<file path="src/rtl/image_scan_ctrl.sv">
// Image store with a scanning display fetcher (IDLE -> FETCH -> HOLD) and a host write port.
// Define IMAGE_SCAN_WRBYPASS_EN to forward host writes that hit the displayed entry straight into disp_data.
module image_scan_ctrl #(
  parameter int RAM_WIDTH     = 8,
  parameter int RAM_ADDR_BITS = 3,
  parameter int DWELL_CYCLES  = 50000
) (
  input  logic                     clk,
  input  logic                     reset_n,
  input  logic                     scan_en,
  input  logic                     wr_req,
  input  logic [RAM_ADDR_BITS-1:0] wr_addr,
  input  logic [RAM_WIDTH-1:0]     wr_data,
  output logic                     wr_ack,
  output logic [RAM_WIDTH-1:0]     disp_data,
  output logic [RAM_ADDR_BITS-1:0] disp_addr,
  output logic                     disp_valid,
  output logic                     frame_done
);

  localparam int                       DEPTH      = 2 ** RAM_ADDR_BITS;
  localparam logic [RAM_ADDR_BITS-1:0] ADDR_LAST  = {RAM_ADDR_BITS{1'b1}};
  localparam logic [15:0]              DWELL_LOAD = 16'(DWELL_CYCLES - 1);

  typedef enum logic [1:0] {
    IDLE  = 2'd0,
    FETCH = 2'd1,
    HOLD  = 2'd2
  } state_t;

  state_t                   state, state_nxt;
  logic [RAM_ADDR_BITS-1:0] scan_addr;
  logic [15:0]              dwell_cnt;
  logic [RAM_WIDTH-1:0]     mem [DEPTH];

  logic do_fetch;
  logic hold_done;
  logic bypass_hit;

  // Next-state decode; scan_en low overrides everything, host writes pre-empt the fetch read.
  always_comb begin
    state_nxt = state;
    do_fetch  = 1'b0;
    hold_done = 1'b0;
    if (!scan_en) begin
      state_nxt = IDLE;
    end else begin
      case (state)
        IDLE: state_nxt = FETCH;
        FETCH: begin
          if (!wr_req) begin
            do_fetch  = 1'b1;
            state_nxt = HOLD;
          end
        end
        HOLD: begin
          if (dwell_cnt == 16'd0) begin
            hold_done = 1'b1;
            state_nxt = FETCH;
          end
        end
        default: state_nxt = IDLE;
      endcase
    end
  end

`ifdef IMAGE_SCAN_WRBYPASS_EN
  assign bypass_hit = wr_req && disp_valid && (wr_addr == disp_addr);
`else
  assign bypass_hit = 1'b0;
`endif

  always_ff @(posedge clk or negedge reset_n) begin
    if (!reset_n) begin
      state <= IDLE;
    end else begin
      state <= state_nxt;
    end
  end

  // Scan address and dwell counter.
  always_ff @(posedge clk or negedge reset_n) begin
    if (!reset_n) begin
      scan_addr <= '0;
      dwell_cnt <= '0;
    end else if (!scan_en) begin
      scan_addr <= '0;
      dwell_cnt <= '0;
    end else begin
      if (hold_done) begin
        scan_addr <= scan_addr + 1'b1;
      end
      if (do_fetch) begin
        dwell_cnt <= DWELL_LOAD;
      end else if (state == HOLD && dwell_cnt != 16'd0) begin
        dwell_cnt <= dwell_cnt - 16'd1;
      end
    end
  end

  // Image store: single port, a write always wins the cycle.
  always_ff @(posedge clk or negedge reset_n) begin
    if (!reset_n) begin
      for (int i = 0; i < DEPTH; i++) begin
        mem[i] <= '0;
      end
    end else if (wr_req) begin
      mem[wr_addr] <= wr_data;
    end
  end

  // Display registers; disp_data survives scan_en dropping, only valid is cleared.
  always_ff @(posedge clk or negedge reset_n) begin
    if (!reset_n) begin
      disp_data  <= '0;
      disp_addr  <= '0;
      disp_valid <= 1'b0;
    end else begin
      if (do_fetch) begin
        disp_data <= mem[scan_addr];
        disp_addr <= scan_addr;
      end else if (bypass_hit) begin
        disp_data <= wr_data;
      end
      if (!scan_en) begin
        disp_valid <= 1'b0;
      end else if (do_fetch) begin
        disp_valid <= 1'b1;
      end
    end
  end

  always_ff @(posedge clk or negedge reset_n) begin
    if (!reset_n) begin
      wr_ack     <= 1'b0;
      frame_done <= 1'b0;
    end else begin
      wr_ack     <= wr_req;
      frame_done <= hold_done && (scan_addr == ADDR_LAST);
    end
  end

endmodule

</file>
<file path="config.mk">
export PLATFORM = ihp-sg13g2
export DESIGN_NAME = image_scan_ctrl
export DESIGN_NICKNAME = d
export VERILOG_FILES = /design/src/rtl/image_scan_ctrl.sv
export SDC_FILE = /design/constraint.sdc
export NUM_CORES = 1
export LEC_CHECK = 0
export BUFFER_PORTS_ARGS = -buffer_cell sg13g2_buf_2
export CAP_MARGIN = 20
export CORE_ASPECT_RATIO = 1.75
export CORE_UTILIZATION = 45
export CTS_CLUSTER_DIAMETER = 40
export DETAILED_ROUTE_END_ITERATION = 6
export SKIP_LAST_GASP = 1
export SYNTH_ARGS = -nofsm -noshare
export SYNTH_HDL_FRONTEND = slang
export SYNTH_SLANG_ARGS = --single-unit
</file>
<file path="constraint.sdc">
create_clock -name clk -period 1.3 [get_ports clk]
set_input_delay 0.26 -clock clk [delete_from_list [all_inputs] [get_ports clk]]
set_output_delay 0.26 -clock clk [all_outputs]
set_load 0.02 [all_outputs]
</file>
[Word-level counts from Yosys, hierarchy flattened]
Cells that the tools add are included.
Operators by class
  reductions and logical operators: 7
  add/subtract/negate cells: 2
  equality and inequality tests: 8
  bitwise gates (word level): 2
  mux-type cells: 24
  $lt $le $gt $ge: 3
Operators by type and width (number)
  bitwise mux 64 bit: 1
  2-to-1 mux 16 bit: 3
  2-to-1 mux 8 bit: 4
  binary-select mux 8 bit (select 3 bit): 1
  demux 8 bit (select 3 bit): 1
  logical NOT 16 bit: 1
  nonzero test 16 bit: 1
  subtractor 16 x 1 -> 16 bit (second input constant): 1
  greater-or-equal comparator 4 bit (second input constant): 2
  2-to-1 mux 1 bit: 8
  inverter 3 -> 4 bit: 2
  2-to-1 mux 2 bit: 3
  2-to-1 mux 3 bit: 2
  != test 3 bit (second input constant): 2
  case mux 2 bit (3 select lines): 1
  < comparator 4 x 1 -> 1 bit (second input constant): 1
  != test 2 x 1 -> 1 bit (second input constant): 2
  adder 3 x 1 -> 3 bit (second input constant): 1
  equality test 3 bit (second input constant): 1
  logical AND 1 bit: 3
  != test 3 x 1 -> 1 bit (second input constant): 1
  equality test 2 x 1 -> 1 bit (second input constant): 1
  equality test 2 bit (second input constant): 1
  logical NOT 2 bit: 1
  AND reduction 2 bit: 1
Word-level totals
  register bits after elaboration: 99
  output and inout port bits: 14
  bits of input ports: 15
  logic and storage cells: 62

[Longest topological paths before layout]
Gate-level depths: netlist of the first run.
  word-level depth: 6
  gate-level depth with buffers: 6
  gate-level depth less buffers: 5

[Worst setup path after synthesis of the first run]
OpenSTA, ideal clock, no wires.
  kind: flip-flop to flip-flop
  start: reg dwell_cnt[0]
  end: reg dwell_cnt[14]
  path slack: 0.195 ns
  library setup time: 0.126 ns
  arrival: 0.979 ns
  buffers on the path: 0
  data required time: 1.174 ns
  cell stages (with the launch flop): 6
  clock period less this slack: 1.105 ns
  cells stage by stage: dfrbpq_1 nor4_2 nand4_1 nor3_2 mux2_1 a21oi_1
Between the ends
  word-level cells in the longest chain between the ends: 4
  elaborated cells between the ends (all ways): 7
  those cells by class: 1 x add/sub; 1 x eq/ne; 3 x mux; 2 x reduce/logical
Ends and longest elaborated chain
  start, declared: RTL line 33  | logic [15:0] dwell_cnt;
  start signal, assigned: RTL line 96  | dwell_cnt <= dwell_cnt - 16'd1;
  subtractor 16 x 1 -> 16 bit: RTL line 96
  2-to-1 mux 16 bit: RTL line 95  | end else if (state == HOLD && dwell_cnt != 16'd0) begin
  2-to-1 mux 16 bit: RTL line 93  | if (do_fetch) begin
  2-to-1 mux 16 bit: RTL line 86  | end else if (!scan_en) begin
Parallel ways exist; a longest one is shown, timed or not. The select of a mux whose other input is x is not followed.
A chain may end at the register's enable or synchronous reset.

[Final worst setup path of the first run]
  start: reg dwell_cnt[3]
  end: reg dwell_cnt[0]
Between the ends
  word-level cells in the longest chain between the ends: 3
Ends and longest elaborated chain (RTL line)
  nonzero test 16 bit: 95
  logical AND 1 bit: 95
  != test 3 x 1 -> 1 bit (no line)
No other way between the ends.

==> run metrics, run 1 <==
Die X-Extent 136 um; Reg2Reg Depth 7; Layout Utilization 54.3%; Hold Startpoint wr_req; placed cell count 394; Clock Pin Slew Worst Setup and Hold Paths 0.03 ns; ANT nets after route 0; f_max 817 MHz; fillers 896; Well Taps 0; DR vias 2847; Req. time, crit path 1.47 ns; worst-margin pin slew 0.411 ns; worst reg2reg setup slack 0.08 ns; WHS Path Cells 1; global router's overall resource usage 6.62%; Metal3 Usage GRT 9.47%; skew final 0.00472 ns; die area 29000 um2; drt pass-1 iters 5; clock tree sinks 99; leading post-synthesis cells by instance count dfrbpq_1, mux2_1, a21oi_1; Hold Path Sink wr_ack; H-tree Lvls 4; final worst path period share 94.2%; element type at the critical path start flop; CTS Buffer Depth 2; Synthesized Nets 348; hpwl dp 9830 um; Worst setup EP type flop; worst vdd ir 0.00799 V; Hold Fails Final Rpt 0; initial core utilization 46.2%; Most Crowded Layer GR Metal2; Pins Over Slew Limit 0; CP max stage delay 0.20 ns; Die Y-Extent 212 um; max-fanout violation count 1; gp weighted congestion 0.451; Finished Layout Cells 429; synthesized flop and latch total 99; via/cell ratio 6.64; CP cell instances nor4_2 > nand4_1 > buf_2 > buf_1 > nand2_1 > xor2_1 > a21oi_1; Worst-Skew Late Latency 0.30 ns; post-synth top area cell dfrbpq_1; CORE AREA 17500 um2; sequential fraction of the synthesis area 59.9%; Mapped Cells 333; initial antenna violation count 0; DRT Wirelength 13200 um; leak pwr 571 nW; power density over cell area 899 nW/um2; Min-Delay Path Class in -> reg; launching point of the worst reg2reg path dwell_cnt[3]; largest fanout on the critical path 7; Row Count 46; run status finished with violations; share of post-route cells with drive strength above 1 17.9%; Primary FF master, synth dfrbpq_1; vias in the first global route 3032; most frequent cell after synthesis dfrbpq_1; pin count of the biggest net entering global routing 17; CP arrival 1.40 ns; Yosys warning total 1; DRC errors left 0; Final setup viols 0; fin crit period 1.22 ns; Root Driver buf_8; starting DRC count in detailed routing 137; reg-to-reg critical path endpoint dwell_cnt[0]; post-synthesis cell type count 30; global-route wire length before repair 20800 um; I/O pin count 29; Setup Crit Path Kind reg -> reg; wire per inst 30.8 um; fin nets 433; max cap viols 0; n_diodes 0; GR Util Metal4 0%; CP max-delay cell dfrbpq_2; CTS tree done; slew margin rel. 83.6%; GR Util Metal2 17.8%; Avg Inst Size Synth 24.3 um2; CP Launch Point dwell_cnt[3]; area grow syn2layout 17.6%; Synth top area share 59.9%; Port Buf Inserts 28; GRT overflow 0; failing checks max-fanout violations; Area contributors post-synth dfrbpq_1, mux2_1, mux4_1; Mapped Area 8100 um2; Num CTS Buffers 17
==> cell usage in the layout, fill, tap and decap left out, types with 7 or more instances in the layout <==
| cell | netlist | layout |
|---|---|---|
| a21oi_1 | 24 | 24 |
| buf_1 | 11 | 34 |
| buf_16 | 0 | 16 |
| buf_2 | 2 | 42 |
| dfrbpq_1 | 99 | 96 |
| inv_1 | 8 | 21 |
| mux2_1 | 67 | 67 |
| mux4_1 | 16 | 16 |
| nand2_1 | 16 | 16 |
| nor2_1 | 18 | 18 |
| nor2b_1 | 9 | 9 |
| o21ai_1 | 13 | 13 |
| xor2_1 | 7 | 7 |
==> flip-flops by register name, indices dropped and copies added (netlist names) <==
signal and flops:
frame_done 1, disp_valid 1, state 2, dwell_cnt 16, disp_data 8, wr_ack 1
disp_addr 3, scan_addr 3, mem 64
==> how the worst max path moves through the flow <==
stage	end	slack, ns	cells after the start
floorplan	dwell_cnt[14]	0.19	5
global placement	scan_addr[2]	0.07	6
detailed placement	dwell_cnt[8]	0.03	7
CTS	dwell_cnt[8]	0.03	7
global route	dwell_cnt[6]	-0.003	7
finish	dwell_cnt[0]	0.08	7
==> power by group <==
part | internal, mW | switching (mW) | total, mW
logic | 0.477 | 0.350 | 0.826
registers | 4.79 | 0.181 | 4.97
clock network | 1.87 | 0.892 | 2.76
total | 7.14 | 1.42 | 8.56
==> final cells by class <==
| type | instances | area (um2) | area share [%] |
|---|---|---|---|
| Sequential cell | 99 | 4860 | 51.0 |
| Inverter | 8 | 43.5 | 0.457 |
| Clock buffer | 17 | 749 | 7.87 |
| Timing Repair Buffer | 81 | 719 | 7.54 |
| Multi-Input combinational cell | 211 | 3090 | 32.4 |
| Clock inverter | 13 | 70.8 | 0.743 |
==> kinds of logic (layout without fill, tap and decap cells) <==
logic type / after synthesis / after routing / share of synthesized area, %
AO/OA/AOI/OAI: 38 / 38 / 4.30
buffers and inverters: 23 / 119 / 2.11
XOR/XNOR: 11 / 11 / 1.97
multiplexers: 83 / 83 / 22.5
AND/OR/NAND/NOR: 79 / 79 / 9.19
flip-flops: 99 / 99 / 59.9
==> worst max-delay path, delay by kind of cell, from the launching register on <==
kind	cells	cell delay [ns]
XOR/XNOR	1	0.11
AND/OR/NAND/NOR	3	0.43
flip-flops	1	0.20
AO/OA/AOI/OAI	1	0.08
buffers and inverters	2	0.26
==> stage by stage <==
stage | TNS, ns | worst slack (ns) | hold slack (ns) | cell area (um2) | total power [mW]
final | 0 | 0.0756 | 0.0818 | 9530 | 8.56
after global routing | -0.00627 | -0.00338 | 0.0492 | 9530 | 8.84
after global placement | 0 | 0.0669 | 0.274 | 8630 | 5.77
after CTS | 0 | 0.0279 | 0.0575 | 9450 | 8.59
after detailed placement | 0 | 0.0265 | 0.278 | 8630 | 5.80
after floorplan | 0 | 0.195 | 0.284 | 8100 | 5.50
==> per-layer routing <==
layer	routed length, um	vias up
Metal3	5210	66
Metal2	7450	1304
Metal1	-	1477
Metal4	531	0
Metal5	0	-
==> timing repair <==
| item | 4_1_cts | 5_1_grt |
|---|---|---|
| endpoints found under the setup margin | 0 | 13 |
| gates resized for setup | 0 | 8 |
| hold buffers | 0 | 0 |
| setup buffers | 0 | 5 |
Power figures use the tool's default switching activity.
==> inputs of run 2 (changes only) <==
==> constraint.sdc (replaced) <==
create_clock -name clk -period 1.3 [get_ports clk]
set_input_delay 0 -clock clk [delete_from_list [all_inputs] [get_ports clk]]
set_output_delay 0 -clock clk [all_outputs]
set_load 0.02 [all_outputs]
==> run 2 against run 1 <==
The run still ends with max-fanout violations unresolved. Flip-flop and latch count unchanged. Critical path depth is the same. Routed wire length grew 1.2%. Non-clock buffer count increased by 15. Fmax is 0.67% higher. Via count rose by 2.2%. Hold slack better by 0.092 ns. Clock-buffer cell count is the same. Worst setup slack better by 0.0081 ns. Global-route usage up 0.063 points. Largest power group unchanged. Largest cell class unchanged. Critical path type unchanged. Combinational power fell by 0.8%.
==> run metrics, run 2 (synthesis gave the netlist of run 1 again) <==
global-route wire length before repair 21200 um (+1.9%); vias in the first global route 3128 (+3.2%); Num CTS Buffers 17 (unchanged); multi-input logic area 3080 um2 (-0.35%); RSZ-0062 raised after global routing no; Seq pwr share 58.1% (about the same); initial core utilization 46.2% (unchanged); DRT Wirelength 13400 um (+1.2%); TNS Setup 0 ns (unchanged); hpwl dp 9870 um (+0.40%); Pins Over Slew Limit 0 (unchanged); Metal3 Routed Length 5360 um (+2.9%); DR vias 2910 (+2.2%); run status finished with violations; area grow syn2layout 19.4%; drt pass-1 iters 4 (-1); Largest register FFs 64 (unchanged); max-fanout violation count 1 (unchanged); Worst-Skew Late Latency 0.30 ns (about the same); Root Driver buf_8; Final setup viols 0 (unchanged); failing checks max-fanout violations; pin count of the biggest net entering global routing 17 (unchanged); WP buf/inv 2 (unchanged); H-tree Lvls 4 (unchanged); final worst path period share 93.6% (-0.62 points); PnR worst setup slack 0.0837 ns (+0.00810 ns); element type at the critical path start flop; worst-margin pin slew 0.342 ns (-0.0688 ns); Clock Pin Slew Worst Setup and Hold Paths 0.03 ns (about the same); via/cell ratio 6.55 (-1.2%); leak pwr 562 nW (-1.6%); max cap viols 0 (unchanged); combinational share of power 9.6% (about the same); Clock power frac 32.3% (about the same); DRC errors left 0 (unchanged); storage element area 4850 um2 (-0.11%); Finished Layout Cells 444 (+3.5%); power density over cell area 885 nW/um2 (-1.5%); commonest non-fill, non-tap cells in the layout dfrbpq_1, mux2_1, buf_1; CP arrival 1.39 ns (about the same); I/O pin count 29 (unchanged); f_max 822 MHz (+0.67%); Sw Pwr 1.42 mW (-0.25%); P_int 7.13 mW (about the same); Die Y-Extent 212 um (unchanged); fin crit period 1.22 ns (-0.00810 ns); placed cell count 401 (+1.8%); switching share of power 16.6% (-0.025 points); DP Worst Slack 0.0398 ns (+0.0132 ns); Well Taps 0 (unchanged); CP max-delay cell nor4_2; Finished Cell Area 9670 um2 (+1.5%); GRT overflow 0 (unchanged); Row Count 46 (unchanged); Min-Delay Path Class in -> reg; global router's overall resource usage 6.69% (+0.063 points); top flop regs mem: 64 flops, dwell_cnt: 16 flops, disp_data: 8 flops; starting DRC count in detailed routing 130 (-5.1%); slew margin rel. 86.3% (+2.7 points); Hold Fails Final Rpt 0 (unchanged); routed wl Metal4 213 um (-60%); Worst path most repeated cell buf_1; gp weighted congestion 0.452 (+0.16%); Worst setup EP type flop; register with the most flip-flops mem; worst vdd ir 0.00558 V (-30%); wire per inst 30.1 um (-2.2%); CP cell instances nor4_2 > buf_1 > buf_1 > and2_1 > nand3_1 > xor2_1 > a21oi_1; Setup Crit Path Kind reg -> reg; clock tree sinks 99 (unchanged); initial antenna violation count 0 (unchanged); largest fanout on the critical path 3 (-4); die area 29000 um2 (unchanged); Die X-Extent 136 um (unchanged); n_diodes 0 (unchanged); delay-heaviest family, CP simple AND/OR/NAND/NOR gates; CTS tree done; share of post-route cells with drive strength above 1 13.7% (-4.2 points); CORE AREA 17500 um2 (unchanged); Req. time, crit path 1.47 ns (about the same); CP max stage delay 0.22 ns (+0.02 ns); fillers 898 (+0.22%); DP Area 8650 um2 (+0.17%); Metal2 WL 7780 um (+4.4%); Port Buf Inserts 28 (unchanged); CTS Buffer Depth 2 (unchanged); leading cell type in the layout, fill and taps excluded dfrbpq_1; skew final 0.00726 ns (+0.00254 ns); ANT nets after route 0 (unchanged); fin nets 448 (+3.5%)
==> run 2: cell count changes in the layout (fill, tap and decap cells not counted), sizes merged <==
cell / before / now
buf: 98 / 102
dlygate4sd3: 0 / 11
==> run 2: metal layers <==
layer   up-vias  part of all wire (%)  GRT usage (%)
Metal4        0                   1.6         0.0156
Metal5        -                     0              0
Metal1     1512                     -              -
Metal3       36                    40           9.53
Metal2     1362                    58           18.0
==> run 2: layout make-up <==
type / instances / area share, %
Clock inverter: 13 / 0.732
Inverter: 8 / 0.451
Timing Repair Buffer: 96 / 9.05
Multi-Input combinational cell: 211 / 31.8
Clock buffer: 17 / 7.75
Sequential cell: 99 / 50.2
==> run 2: worst paths after layout <==
kind                                    from             to  slack, ns  depth (start not counted)
worst min register to register  disp_data[2]   disp_data[2]       0.28                          2
worst max-delay path            dwell_cnt[3]   dwell_cnt[8]       0.08                          7
max in group asynchronous            reset_n  dwell_cnt[14]       0.49                          4
worst max register to register  dwell_cnt[3]   dwell_cnt[8]       0.08                          7
min in group asynchronous            reset_n         mem[6]       0.31                          2
worst min-delay path              wr_addr[1]        mem[36]       0.17                          5
==> run 2: stage by stage <==
| stage | total power, mW | hold slack (ns) | util [%] |
|---|---|---|---|
| floorplan | 5.50 | 0.0322 | - |
| global placement | 5.77 | 0.128 | 49.3 |
| detailed placement | 5.80 | 0.128 | 49.3 |
| CTS | 8.60 | 0.148 | 55.0 |
| global route | 8.82 | 0.171 | 55.1 |
| finish | 8.55 | 0.173 | 55.1 |
==> run 2: tightest hold or removal path: cells and delay by family <==
kind,cells,cell delay [ns]
AND/OR/NAND/NOR,2,0.09
multiplexers,1,0.11
buffers and inverters,2,0.19
==> run 2: what timing repair did <==
| action | in CTS | in global routing |
|---|---|---|
| hold endpoints to repair | 71 | 0 |
| setup buffers | 0 | 2 |
| resized for setup | 0 | 2 |
| endpoints found under the setup margin | 0 | 10 |
| hold buffers | 11 | 0 |
==> run 2: power by group through the flow <==
stage | Clock (mW) | Combinational, mW | Sequential (mW)
detailed placement | 0 | 0.791 | 5.00
global placement | 0 | 0.780 | 4.99
global route | 2.92 | 0.893 | 5.01
floorplan | 0 | 0.507 | 4.99
CTS | 2.81 | 0.818 | 4.97
finish | 2.77 | 0.819 | 4.97
==> inputs of run 3 (changes only) <==
Clock period 1.3 ns to 1.5 ns, I/O delays scaled along.
==> run 3 against run 2 <==
The flow still finishes with violations (max-fanout violations). Utilization is 0.62 points lower. Clock-buffer cell count is the same. Total power down 14%. Flip-flop and latch count unchanged. Critical path type unchanged.
==> run metrics, run 3 (synthesis gave the netlist of run 1 again) <==
fin crit period 1.31 ns (+0.0962 ns); Metal3 Routed Length 5400 um (+0.58%); Metal2 WL 7470 um (-4.0%); failing checks max-fanout violations; wire per inst 30.7 um (+2.2%); register with the most flip-flops mem; pin count of the biggest net entering global routing 17 (unchanged); delay-heaviest family, CP simple AND/OR/NAND/NOR gates; Final setup viols 0 (unchanged); commonest non-fill, non-tap cells in the layout dfrbpq_1, mux2_1, buf_2; Layout Utilization 54.5% (-0.62 points); leak pwr 571 nW (+1.5%); Well Taps 0 (unchanged); worst-margin pin slew 0.411 ns (+0.0685 ns); initial antenna violation count 0 (unchanged); hpwl dp 9590 um (-2.8%); leading cell type in the layout, fill and taps excluded dfrbpq_1; Root Driver buf_8; DRT Wirelength 13100 um (-2.0%); n_diodes 0 (unchanged); DR vias 2836 (-2.5%); CTS tree done; drt pass-1 iters 4 (unchanged); CP max-delay cell nor4_1; GRT overflow 0 (unchanged); fin nets 430 (-4.0%); CORE AREA 17500 um2 (unchanged); area grow syn2layout 18.0%; slew margin rel. 83.6% (-2.7 points); Worst path most repeated cell buf_1; skew final 0.0114 ns (+0.00419 ns); Hold Fails Final Rpt 0 (unchanged); WP buf/inv 2 (unchanged); clock tree sinks 99 (unchanged); Die X-Extent 136 um (unchanged); max cap viols 0 (unchanged); Largest register FFs 64 (unchanged); power density over cell area 773 nW/um2 (-13%); global router's overall resource usage 6.60% (-0.091 points); DRC errors left 0 (unchanged); # Post-CTS Setup Buffers 0 (unchanged); fillers 905 (+0.78%); TNS Setup 0 ns (unchanged); via/cell ratio 6.66 (+1.6%); storage element area 4850 um2 (unchanged); H-tree Lvls 4 (unchanged); Worst-Skew Late Latency 0.30 ns (about the same); CP max stage delay 0.24 ns (+0.02 ns); final worst path period share 87.5% (-6.1 points); vias in the first global route 3095 (-1.1%); initial core utilization 46.2% (unchanged); multi-input logic area 3080 um2 (unchanged); largest fanout on the critical path 7 (+4); run status finished with violations; element type at the critical path start flop; worst vdd ir 0.00758 V (+36%); Setup Crit Path Kind reg -> reg; f_max 762 MHz (-7.3%); die area 29000 um2 (unchanged); I/O pin count 29 (unchanged); Req. time, crit path 1.67 ns (+0.20 ns); global-route wire length before repair 20800 um (-1.7%); Min-Delay Path Class in -> async; top flop regs mem: 64 flops, dwell_cnt: 16 flops, disp_data: 8 flops; CP cell instances nor4_1 > nand4_1 > buf_1 > buf_1 > nand2_1 > xor2_1 > a21oi_1; Worst setup EP type flop; ANT nets after route 0 (unchanged); routed wl Metal4 227 um (+6.6%); max-fanout violation count 1 (unchanged); Port Buf Inserts 28 (unchanged); share of post-route cells with drive strength above 1 14.6% (+0.82 points); CP arrival 1.48 ns (+0.09 ns); gp weighted congestion 0.452 (about the same); Die Y-Extent 212 um (unchanged); Pins Over Slew Limit 0 (unchanged); Clock Pin Slew Worst Setup and Hold Paths 0.03 ns (about the same); CTS Buffer Depth 2 (unchanged); Row Count 46 (unchanged); Num CTS Buffers 17 (unchanged); RSZ-0062 raised after global routing no; starting DRC count in detailed routing 168 (+29%)
[run 3: cell types whose count changed in the layout (fill, tap and decap cells not counted)]
cell           before  now
buf_1              50   32
dlygate4sd3_1      11   10
buf_2              34   33
buf_8               2    4
[run 3: repair_timing]
action | CTS | global route
endpoints found under the hold margin | 71 | 0
hold buffers | 10 | 0
gates resized for setup | 0 | 0
[run 3: cell type report]
cell class	instances	area share [%]
timing repair buffer	78	8.01
multi-input combinational	211	32.2
inverter	8	0.456
clock buffer	17	7.84
clock inverter	13	0.740
sequential	99	50.7
[run 3: worst paths after layout]
path | slack [ns] | depth (start not counted) | startpoint | end
max | 0.19 | 7 | dwell_cnt[4] | dwell_cnt[0]
min | 0.08 | 2 | reset_n | mem[61]
max reg2reg | 0.19 | 7 | dwell_cnt[4] | dwell_cnt[0]
min reg2reg | 0.28 | 2 | disp_data[0] | disp_data[0]
max in group asynchronous | 1.01 | 3 | reset_n | scan_addr[0]
min in group clk | 0.20 | 2 | wr_req | wr_ack
[run 3: power breakdown]
group | switching [mW] | internal, mW
Combinational | 0.294 | 0.396
Sequential | 0.158 | 4.15
Clock | 0.770 | 1.62
[run 3: worst reg2reg max path: stages (launching register included)]
cell and delay [ns]:
dfrbpq_1 0.21, nor4_1 0.24, nand4_1 0.16, buf_1 0.18
buf_1 0.13, nand2_1 0.08, xor2_1 0.12, a21oi_1 0.07
[run 3: per-layer routing]
| layer | part of all wire, % | global-route usage, % |
|---|---|---|
| Metal5 | 0 | 0 |
| Metal4 | 1.7 | 0 |
| Metal3 | 41 | 9.91 |
| Metal2 | 57 | 17.1 |
[run 3: per-stage QoR]
stage	hold slack, ns	cells	cell area, um2	total power [mW]	setup slack [ns]
3_3_place_gp	0.129	386	8570	4.99	0.229
2_1_floorplan	0.0322	333	8100	4.76	0.395
5_1_grt	0.0905	426	9560	7.63	0.0705
6_report	0.0839	426	9560	7.39	0.187
4_1_cts	0.0806	426	9560	7.44	0.199
3_5_place_dp	0.130	386	8570	5.02	0.198
